$ cat src/rtl/fp_posit_pkg.sv
// Shared types and default widths for the fp/posit accumulator sequencer.
package fp_posit_pkg;

    localparam int ACC_W_DEF = 32;
    localparam int IN_W_DEF  = 14;
    localparam int EXP_W_DEF = 5;
    localparam int LEN_W_DEF = 8;

    typedef enum logic [2:0] {
        IDLE,
        FETCH,
        ISSUE,
        WAIT,
        RESULT
    } state_t;

    typedef struct packed {
        logic                 sign;
        logic [EXP_W_DEF-1:0] exp;
        logic [IN_W_DEF-1:0]  frac;
        logic                 zero;
        logic                 nar;
    } term_t;

endpackage

$ cat src/rtl/fp_posit_acc_wdog.sv
// Watchdog: counts enabled cycles since the last clear and flags the TIMEOUT-th one.
module fp_posit_acc_wdog #(
    parameter int TIMEOUT = 15
) (
    input  logic clk,
    input  logic rst,
    input  logic clr,
    input  logic en,
    output logic expire
);

    localparam int CW = $clog2(TIMEOUT + 1);

    logic [CW-1:0] cnt_reg;

    assign expire = en && (cnt_reg == CW'(TIMEOUT - 1));

    always_ff @(posedge clk) begin
        if (rst || clr) begin
            cnt_reg <= '0;
        end else if (en && !expire) begin
            cnt_reg <= cnt_reg + CW'(1);
        end
    end

endmodule

$ cat src/rtl/fp_posit_acc_seq.sv
// Term sequencer for the fixed-point accumulator: issues one term at a time,
// feeds back the running sum and emits one result per vector.
module fp_posit_acc_seq
    import fp_posit_pkg::*;
#(
    parameter int ACC_W   = ACC_W_DEF,
    parameter int IN_W    = IN_W_DEF,
    parameter int EXP_W   = EXP_W_DEF,
    parameter int LEN_W   = LEN_W_DEF,
    parameter int TIMEOUT = 15
) (
    input  logic             clk,
    input  logic             rst,
    input  logic             op_start,
    input  logic [LEN_W-1:0] cfg_len,
    input  logic [EXP_W-1:0] cfg_exp_set,
    input  logic             in_valid,
    output logic             in_ready,
    input  logic             in_sign,
    input  logic [EXP_W-1:0] in_exp,
    input  logic [IN_W-1:0]  in_frac,
    input  logic             in_zero,
    input  logic             in_nar,
    output logic             acc_start,
    output logic             acc_sign,
    output logic             acc_zero,
    output logic             acc_nar,
    output logic [EXP_W-1:0] acc_exp_in,
    output logic [IN_W-1:0]  acc_fixed_in,
    output logic [EXP_W-1:0] acc_exp_set,
    output logic [ACC_W-1:0] acc_fixed_acc,
    input  logic             acc_done,
    input  logic [ACC_W-1:0] acc_fixed_out,
    output logic             res_valid,
    input  logic             res_ready,
    output logic [ACC_W-1:0] res_fixed,
    output logic [EXP_W-1:0] res_exp,
    output logic             res_nar,
    output logic             res_err,
    output logic             busy
);

    state_t           state_reg;
    term_t            term_reg;
    logic [LEN_W-1:0] count_reg;
    logic [LEN_W-1:0] count_next;
    logic [EXP_W-1:0] exp_set_reg;
    logic [ACC_W-1:0] sum_reg;
    logic             nar_reg;
    logic             err_reg;
    logic             in_ready_reg;
    logic             acc_start_reg;
    logic             res_valid_reg;
    logic             busy_reg;
    logic             wd_clr;
    logic             wd_en;
    logic             wd_expire;

    // Saturating decrement so a stray decrement can never wrap the count.
    assign count_next = (count_reg == '0) ? '0 : count_reg - LEN_W'(1);

    assign wd_clr = (state_reg == ISSUE);
    assign wd_en  = (state_reg == WAIT);

    fp_posit_acc_wdog #(
        .TIMEOUT (TIMEOUT)
    ) u_wdog (
        .clk    (clk),
        .rst    (rst),
        .clr    (wd_clr),
        .en     (wd_en),
        .expire (wd_expire)
    );

    always_ff @(posedge clk) begin
        if (rst) begin
            state_reg     <= IDLE;
            term_reg      <= '0;
            count_reg     <= '0;
            exp_set_reg   <= '0;
            sum_reg       <= '0;
            nar_reg       <= 1'b0;
            err_reg       <= 1'b0;
            in_ready_reg  <= 1'b0;
            acc_start_reg <= 1'b0;
            res_valid_reg <= 1'b0;
            busy_reg      <= 1'b0;
        end else begin
            acc_start_reg <= 1'b0;
            case (state_reg)
                IDLE: begin
                    if (op_start) begin
                        count_reg   <= cfg_len;
                        exp_set_reg <= cfg_exp_set;
                        sum_reg     <= '0;
                        nar_reg     <= 1'b0;
                        err_reg     <= 1'b0;
                        busy_reg    <= 1'b1;
                        if (cfg_len == '0) begin
                            state_reg     <= RESULT;
                            res_valid_reg <= 1'b1;
                        end else begin
                            state_reg    <= FETCH;
                            in_ready_reg <= 1'b1;
                        end
                    end
                end
                FETCH: begin
                    if (in_valid) begin
                        term_reg.sign <= in_sign;
                        term_reg.exp  <= in_exp;
                        term_reg.frac <= in_frac;
                        term_reg.zero <= in_zero;
                        term_reg.nar  <= in_nar;
                        if (in_nar) begin
                            nar_reg <= 1'b1;
                        end
                        // Zero terms and anything after a NaR are drained without a datapath trip.
                        if (in_zero || nar_reg) begin
                            count_reg <= count_next;
                            if (count_next == '0) begin
                                state_reg     <= RESULT;
                                in_ready_reg  <= 1'b0;
                                res_valid_reg <= 1'b1;
                            end
                        end else begin
                            state_reg     <= ISSUE;
                            in_ready_reg  <= 1'b0;
                            acc_start_reg <= 1'b1;
                        end
                    end
                end
                ISSUE: begin
                    state_reg <= WAIT;
                end
                WAIT: begin
                    if (acc_done) begin
                        sum_reg   <= acc_fixed_out;
                        nar_reg   <= nar_reg | term_reg.nar;
                        count_reg <= count_next;
                        if (count_next != '0) begin
                            state_reg    <= FETCH;
                            in_ready_reg <= 1'b1;
                        end else begin
                            state_reg     <= RESULT;
                            res_valid_reg <= 1'b1;
                        end
                    end else if (wd_expire) begin
                        err_reg       <= 1'b1;
                        state_reg     <= RESULT;
                        res_valid_reg <= 1'b1;
                    end
                end
                RESULT: begin
                    if (res_ready) begin
                        state_reg     <= IDLE;
                        res_valid_reg <= 1'b0;
                        busy_reg      <= 1'b0;
                    end
                end
                default: begin
                    state_reg <= IDLE;
                end
            endcase
        end
    end

    assign in_ready      = in_ready_reg;
    assign acc_start     = acc_start_reg;
    assign acc_sign      = term_reg.sign;
    assign acc_zero      = term_reg.zero;
    assign acc_nar       = term_reg.nar;
    assign acc_exp_in    = term_reg.exp;
    assign acc_fixed_in  = term_reg.frac;
    assign acc_exp_set   = exp_set_reg;
    assign acc_fixed_acc = sum_reg;
    assign res_valid     = res_valid_reg;
    assign res_fixed     = nar_reg ? '0 : sum_reg;
    assign res_exp       = exp_set_reg;
    assign res_nar       = nar_reg;
    assign res_err       = err_reg;
    assign busy          = busy_reg;

endmodule

$ cat config.mk
export PLATFORM = asap7
export DESIGN_NAME = fp_posit_acc_seq
export DESIGN_NICKNAME = d
export VERILOG_FILES = /design/src/rtl/fp_posit_pkg.sv /design/src/rtl/fp_posit_acc_wdog.sv /design/src/rtl/fp_posit_acc_seq.sv
export SDC_FILE = /design/constraint.sdc
export NUM_CORES = 1
export LEC_CHECK = 0
export ABC_AREA = 0
export BUFFER_PORTS_ARGS = -buffer_cell BUFx2_ASAP7_75t_R
export CAP_MARGIN = 20
export CORE_MARGIN = 1.5
export CORE_UTILIZATION = 50
export CORNER = WC
export CTS_CLUSTER_SIZE = 20
export DETAILED_ROUTE_END_ITERATION = 10
export PLACE_DENSITY = 0.85
export SLEW_MARGIN = 10
export SYNTH_ARGS = -nofsm -noshare
export SYNTH_HDL_FRONTEND = slang
export SYNTH_SLANG_ARGS = --single-unit
$ cat constraint.sdc
# times in ps, capacitances in fF
create_clock -name clk -period 570 [get_ports clk]
set_clock_uncertainty 5 [all_clocks]
set_input_delay 142.5 -clock clk [delete_from_list [all_inputs] [get_ports clk]]
set_output_delay 142.5 -clock clk [all_outputs]
set_load 10 [all_outputs]
[After elaboration in Yosys (flattened, before gate mapping)]
Cells that the tools add are included.
Word-level totals
  register bits: 80
  input bits: 73
  output and inout port bits: 102
  logic and storage cells: 114
Cells by class
  $add $sub $neg: 2
  equal/unequal tests: 20
  muxes and demuxes: 48
  bitwise operators: 3
  reductions and logical operators: 25
Operators by type and width (count)
  2-to-1 mux 32 bit: 3
  case mux 32 bit (2 select lines): 1
  2-to-1 mux 8 bit: 5
  2-to-1 mux 3 bit: 9
  logical NOT 8 bit: 3
  inequality test 2 bit, second input constant: 12
  case mux 8 bit (3 select lines): 1
  2-to-1 mux 1 bit: 23
  case mux 3 bit (5 select lines): 1
  AND reduction 5 bit: 3
  inequality test 3 bit, second input constant: 3
  AND reduction 9 bit: 1
  nonzero test 8 bit: 1
  subtractor 8 x 1 -> 8 bit, second input constant: 1
  AND reduction 7 bit: 1
  equality test 3 x 2 -> 1 bit, second input constant: 2
  case mux 1 bit (3 select lines): 2
  AND reduction 3 bit: 2
  adder 4 x 1 -> 4 bit, second input constant: 1
  equality test 4 bit, second input constant: 1
  case mux 1 bit (2 select lines): 2
  case mux 1 bit (4 select lines): 1
  AND reduction 2 bit: 2
  AND reduction 4 bit: 1
  12 further kinds: 16

[Logic depth before layout (Yosys ltp)]
Gate-level depths: netlist of run 1.
  word-level depth: 7
  depth in mapped cells: 9
  mapped depth without buffers: 6

[Hierarchy]
A second synthesis of run 1 with hierarchy kept.
Unflattened totals
  cell total of the unflattened synthesis: 522
  area total of the unflattened synthesis: 62.344 sq um
Modules (own cells, without submodules)
  fp_posit_acc_seq: times used 1, cells each 496, area an instance 59.326 sq um, sequential area each 22.162 sq um
  fp_posit_acc_wdog: times used 1, cells each 26, area an instance 3.018 sq um, sequential area each 1.166 sq um

[Worst setup path after synthesis of run 1]
Ideal clock, no wire load.
  kind: input to register
  start: input port in_valid
  end: register count_reg[0]
  setup time: 27.6 ps
  arrival: 397.1 ps
  required time: 537.4 ps
  path slack: 140.4 ps
  cell stages on the path: 7
  buffers on the path: 2
  path through: BUFx2 -> AO21x1 -> AO21x2 -> NAND3x2 -> AO221x1 -> OA211x2 -> BUFx2
Between the ends
  word-level cells in the longest chain between the ends: 2
RTL lines
  start, declared: RTL line fp_posit_acc_seq.sv:17  | input logic in_valid,
  inequality test 2 bit (no source line)
  AND reduction 5 bit (no source line)
  end signal, assigned: RTL line fp_posit_acc_seq.sv:93  | count_reg <= cfg_len;
  end signal, assigned: RTL line fp_posit_acc_seq.sv:120  | count_reg <= count_next;
  end signal, assigned: RTL line fp_posit_acc_seq.sv:140  | count_reg <= count_next;
  end, declared: RTL line fp_posit_acc_seq.sv:45  | logic [LEN_W-1:0] count_reg;
No other way between the ends.
A chain may end at the register's enable or synchronous reset.

[Worst setup path after layout of run 1]
  start: register nar_reg (netlist: res_nar)
  end: output port res_fixed[20]
Between the ends
  word-level cells in the longest chain between the ends: 1
RTL lines
  start, declared: RTL line fp_posit_acc_seq.sv:49  | logic nar_reg;
  start signal, assigned: RTL line fp_posit_acc_seq.sv:139  | nar_reg <= nar_reg | term_reg.nar;
  2-to-1 mux 32 bit: RTL line fp_posit_acc_seq.sv:178  | assign res_fixed = nar_reg ? '0 : sum_reg;
  end, declared: RTL line fp_posit_acc_seq.sv:36  | output logic [ACC_W-1:0] res_fixed,
No other way between the ends.

==> metrics, run 1 <==
Internal 310 uW; via density per instance between 6 and 7; grt M3 use 15.2%; via count 4886; post-synthesis cell area 61.3 sq um; cts hold-fix bufs 0; CTS tree done; # Max-Cap Violations 0; Die Area slightly below 200 sq um; yosys warns 1; RSZ-0062 raised after global routing false; total CTS buffers 9; fraction of layout cells with a size suffix above 1 53.8%; Die H 14.1 microns; FF/Latch Area between 20 and 25 sq um; count of different cell masters after synthesis 37; Worst-Margin Slew between 200 and 250 ps; M4 WL around 190 microns; cell taking the most area after synthesis DFFHQNx1; first-pass GRT wire length 2230 microns; outcome completed; Final #Nets approximately 700; core box area roughly 120 sq um; Sw Share a little over two fifths; Psw ~230 uW; area growth from synthesis to layout 18.4%; syn nets around 580; syn_area_per_cell 0.120 sq um; top cells by area, synth DFFHQNx1 (38%), AND2x2 (11%), OA211x2 (7.8%), BUFx2 (7.0%), AO32x1 (6.7%); post-CTS setup buffers 0; # resized after CTS 0; setup ws final 20.7 ps; Worst EP arrival 402 ps; initial core utilization 51.5%; Flop pwr share 34.9%; Setup crit end kind output port; maximum buffer depth of the clock tree 2; Worst EP required roughly 420 ps; Setup CP Type reg -> out; Routed Antenna Nets 0; clock root cell BUFx4; max reg flops 32; FF+latch count, synth 80; Final min period between 500 and 600 ps; most frequent cells after synthesis DFFHQNx1 (80), AND2x2 (77), INVx1 (76); vias in the first global route approximately 4500; clock sinks 80; post-synthesis instance total about 500; final count of hold timing violations 0; M3 WL post-DR 614 microns; Total GRT Usage 8.56%; DRC viols 0; fraction of registers with async set/reset 0%; die width 14.1 microns; Placement Rows 40; final max-slew violation count 0; Final setup violation count 0; Iter 0 DRT Violations between 100 and 150; gr ovfl total 0; fmax 1820 MHz; Tcrit/Tclk final a little over nine tenths; diodes inserted 0; dpl ws between 90 and 100 ps; Post-DP HPWL 1130 microns; GRT M2 Usage between 20% and 30%; I/O pin count 175; slew margin rel. 30.5%; ys flop type DFFHQNx1; H-tree depth 3; maximum fanout along the worst path 32; clock share of power about 14%; Routed WL 1440 microns; count leader, synth DFFHQNx1; Hold Path Class reg -> reg; worst vdd ir 0.00265 V; Reg clk slew, reported paths 37 ps; Startpoint Class register; combined area of the multi-input logic cells around 29 sq um; RD Place Congestion 0.530; M4 Use GR 3.91%; I/O Buffers between 150 and 200; Logic pwr share 51.3%; # fillers 611; drt pass-1 iters 4; M2 WL 575 microns; Leakage 1030 nW; power per cell area 7500 mW/mm^2; share of the yosys chip area belonging to registers around two fifths; setup TNS 0 ps; DR WL/cell 2.02 microns; Yosys top cell area share 38.0%; final core occ 61.0%; pin count of the biggest net entering global routing 36; Clock Latency Late Sink 91 ps; busiest grt layer M2
metrics by stage:
stage | area (sq um) | cells | hold slack [ps] | total power, mW
detailed placement | 71.0 | 698 | 75.4 | 0.474
CTS | 72.6 | 714 | 75.4 | 0.545
global route | 72.6 | 714 | 78.2 | 0.563
global placement | 71.0 | 698 | 74.5 | 0.470
finish | 72.6 | 714 | 74.6 | 0.545
floorplan | 61.3 | 509 | 70.6 | 0.459
layout make-up:
type,instances,share of cell area [%]
multi-input combinational,278,39.5
sequential,80,32.1
clock inverter,4,0.482
clock buffer,12,1.63
inverter,80,4.96
timing repair buffer,180,18.1
tap,80,3.21
cells by family after synthesis:
group	Yosys count	synth area share, %
buffers and inverters	151	15.2
AND/OR/NAND/NOR	141	21.3
flip-flops	80	38.0
AO/OA/AOI/OAI	134	24.6
XOR/XNOR	3	0.785
worst paths after layout:
kind	from	endpoint	slack, ps	depth (start not counted)
hold / removal	res_valid	res_valid	75	1
setup / recovery	res_nar	res_fixed[20]	21	3
setup reg to reg	state_reg[2]	acc_fixed_in[12]	82	4
hold reg to reg	res_valid	res_valid	75	1
power by group through the flow:
stage,Sequential (mW),Clock (mW),Combinational [mW]
2_1_floorplan,0.188,0,0.271
4_1_cts,0.190,0.0763,0.279
5_1_grt,0.191,0.0804,0.291
3_3_place_gp,0.195,0,0.275
6_report,0.190,0.0754,0.279
3_5_place_dp,0.195,0,0.279
critical path, stage by stage (launching register included):
cell and delay, ps:
DFFHQNx1 91, BUFx2 91, AND2x2 57, BUFx2 58
routing by layer:
layer / part of all wire [%] / vias up
M7: 0 / -
M6: 0 / 0
M5: 4.2 / 0
M4: 13 / 64
M3: 43 / 381
M2: 40 / 2523
M1: - / 1918
cell usage in the layout, fill, tap and decap left out, types with 2 or more instances in the layout:
cell	netlist	layout
NOR2x1	4	4
DFFHQNx1	80	80
AND3x1	11	11
INVx1	76	75
AND2x4	3	3
OR2x2	7	7
AOI211x1	6	6
OAI21x1	4	4
OR3x1	8	8
AND4x1	3	3
XNOR2x2	2	2
AO221x1	3	3
OA211x2	41	41
AO32x1	35	35
INVx5	0	2
AOI21x1	3	3
BUFx2	59	181
OA21x2	5	5
NAND2x1	18	18
AND2x2	77	77
BUFx4	1	9
OR4x1	4	4
AO21x1	34	34
INVx2	3	4
INVx3	0	2
Power figures use the tool's default switching activity.
==> run 2, diff against run 1 <==
--- a/config.mk
+++ b/config.mk
@@ -6,15 +6,17 @@
 export NUM_CORES = 1
 export LEC_CHECK = 0
 export ABC_AREA = 0
-export BUFFER_PORTS_ARGS = -buffer_cell BUFx2_ASAP7_75t_R
 export CAP_MARGIN = 20
 export CORE_MARGIN = 1.5
 export CORE_UTILIZATION = 50
 export CORNER = WC
 export CTS_CLUSTER_SIZE = 20
 export DETAILED_ROUTE_END_ITERATION = 10
-export PLACE_DENSITY = 0.85
+export DONT_BUFFER_PORTS = 1
+export PLACE_DENSITY = 0.73
 export SLEW_MARGIN = 10
 export SYNTH_ARGS = -nofsm -noshare
 export SYNTH_HDL_FRONTEND = slang
+export SYNTH_HIERARCHICAL = 1
+export SYNTH_MINIMUM_KEEP_SIZE = 0
 export SYNTH_SLANG_ARGS = --single-unit
==> run 2 against run 1 <==
Wire length decreased by 5.7%. Cell count shrank 22%. Sequential power about the same. Combinational power rose by 2%. Die area up 1.3%. Register-to-register slack lost 8 ps. Total power rose by 9.9%. Hold slack lost 49 ps. Synthesized cell count up 2.6%. Via count fell by 10%. Largest cell class unchanged.
==> metrics, run 2 <==
syn nets 595; total CTS buffers 9; # resized after CTS 0; gr ovfl total 0; die width roughly 14 microns; RD Place Congestion 0.521; syn_area_per_cell 0.119 sq um; DR WL/cell 2.43 microns; area growth from synthesis to layout 0.889%; Crit path depth 2; commonest non-fill, non-tap cell in the layout DFFHQNx1; share of the yosys chip area belonging to registers roughly 37%; ys flop type DFFHQNx1; Setup crit end kind output port; initial core utilization 51.9%; RSZ-0062 raised after global routing false; Flop pwr share a little under a third; via count 4374; fraction of registers with async set/reset 0%; post-synthesis instance total 522; max reg flops 32; worst hold path depth 1; core box area 120 sq um; top cells by area, synth DFFHQNx1 (37%), AND2x2 (10%), BUFx2 (7.7%), OA211x2 (7.3%), AO32x1 (6.5%); setup TNS 0 ps; Final #Nets 547; Iter 0 DRT Violations 89; Worst EP arrival 382 ps; Routed WL around 1400 microns; cell taking the most area after synthesis DFFHQNx1; cts hold-fix bufs 0; fmax 1890 MHz; Clock Latency Late Sink 94 ps; Reg clk slew, reported paths 38 ps; placed cell count 543; worst vdd ir 0.00439 V; Final setup violation count 0; Hold Path Class in -> reg; Final min period 529 ps; via density per instance 7.82; Logic pwr share 47.5%; Total GRT Usage 7.93%; # Max-Cap Violations 0; FF+latch count, synth 80; worst-case reg-to-reg path depth 7; most frequent cells in the layout DFFHQNx1 (79), INVx1 (78), AND2x2 (74); Yosys top cell area share 37.4%; FF/Latch Area 23.3 sq um; power per cell area 9520 mW/mm^2; clock share of power 20.8%; Die H 14.2 microns; CP cell instances BUFx3, AND2x2; slowest cell on the critical path DFFHQNx2; I/O Buffers 0; I/O pin count 175; most frequent cells after synthesis DFFHQNx1 (80), INVx1 (80), AND2x2 (74); count of different cell masters after synthesis 38; combined area of the multi-input logic cells 29.5 sq um; Setup CP Type reg -> out; maximum fanout along the worst path 30; first-pass GRT wire length between 2000 and 2500 microns; Sw Share 40.9%; Psw 245 uW; Tcrit/Tclk final 92.9%; drt pass-1 iters 3; final max-slew violation count 0; slowest stage delay, CP approximately 130 ps; # fillers 627; DRC viols 0; Worst path top cell family by delay flip-flops; CP Buf/Inv Count 1; clock root cell BUFx4; Placement Rows 40; fraction of layout cells with a size suffix above 1 36.7%; fin cells about 560; Startpoint Class register; Worst EP required 423 ps; Leakage slightly above 800 nW; Worst-Margin Slew 218 ps; clock sinks 80; final count of hold timing violations 0; post-synthesis cell area 62.3 sq um; maximum buffer depth of the clock tree 2; post-CTS setup buffers 0; diodes inserted 0; pin count of the biggest net entering global routing 49; yosys warns 33; H-tree depth 3; CTS tree done; Routed Antenna Nets 0; Die Area 201 sq um; outcome completed; vias in the first global route 3954; Internal 353 uW; slew margin rel. about a third; Post-DP HPWL 1020 microns
-- run 2: cell count changes after synthesis, sizes merged, moves of 4 or more --
cell,delta
AO21,+6
INV,+4
OA21,+4
AND2,-6
AND5,+4
-- run 2: per-stage QoR --
stage / setup WS (ps) / area [sq um] / total power [mW] / hold slack [ps] / util (%)
after global routing: 21.6 / 62.9 / 0.617 / 17.3 / 52.4
after CTS: 36.1 / 62.9 / 0.600 / 21.6 / 52.4
after detailed placement: 81.9 / 60.1 / 0.479 / 95.7 / 50.0
final: 40.6 / 62.9 / 0.599 / 25.5 / 52.4
after floorplan: 11.1 / 62.3 / 0.484 / 90.6 / -
after global placement: 88.7 / 60.1 / 0.477 / 95.7 / 50.0
-- run 2: final timing paths --
check / to / slack, ps / startpoint
worst max register to register: state_reg[0] / 73 / state_reg[2]
worst max-delay path: res_fixed[0] / 41 / res_nar
worst min register to register: in_ready / 96 / in_ready
worst min-delay path: count_reg[7] / 25 / rst
-- run 2: cell type report --
type | instances | share of cell area, %
clock buffers | 16 | 4.50
inverters | 84 | 6.00
multi-input cells | 284 | 46.8
flip-flops and latches | 80 | 37.1
well taps | 80 | 3.71
repair buffers | 15 | 1.83
-- run 2: logic make-up (layout without fill, tap and decap cells) --
family,count (synthesis),in the layout,share of synthesized area (%)
AO/OA/AOI/OAI,143,143,26.0
XOR/XNOR,1,1,0.257
buffers and inverters,158,115,15.3
flip-flops,80,80,37.4
AND/OR/NAND/NOR,140,140,21.0
-- run 2: per-layer routing --
layer | routed length [microns] | vias up | global-route usage (%)
M7 | 0 | - | 0
M3 | 568 | 369 | 14.4
M4 | 166 | 133 | 3.49
M5 | 158 | 0 | 5.18
M2 | 465 | 2228 | 16.3
M1 | - | 1644 | -
M6 | 0 | 0 | 0
-- run 2: power by group through the flow --
stage	Clock (mW)	Combinational, mW	Sequential, mW
finish	0.124	0.284	0.190
global route	0.130	0.296	0.191
CTS	0.126	0.285	0.190
detailed placement	0	0.284	0.196
global placement	0	0.282	0.195
floorplan	0	0.291	0.192
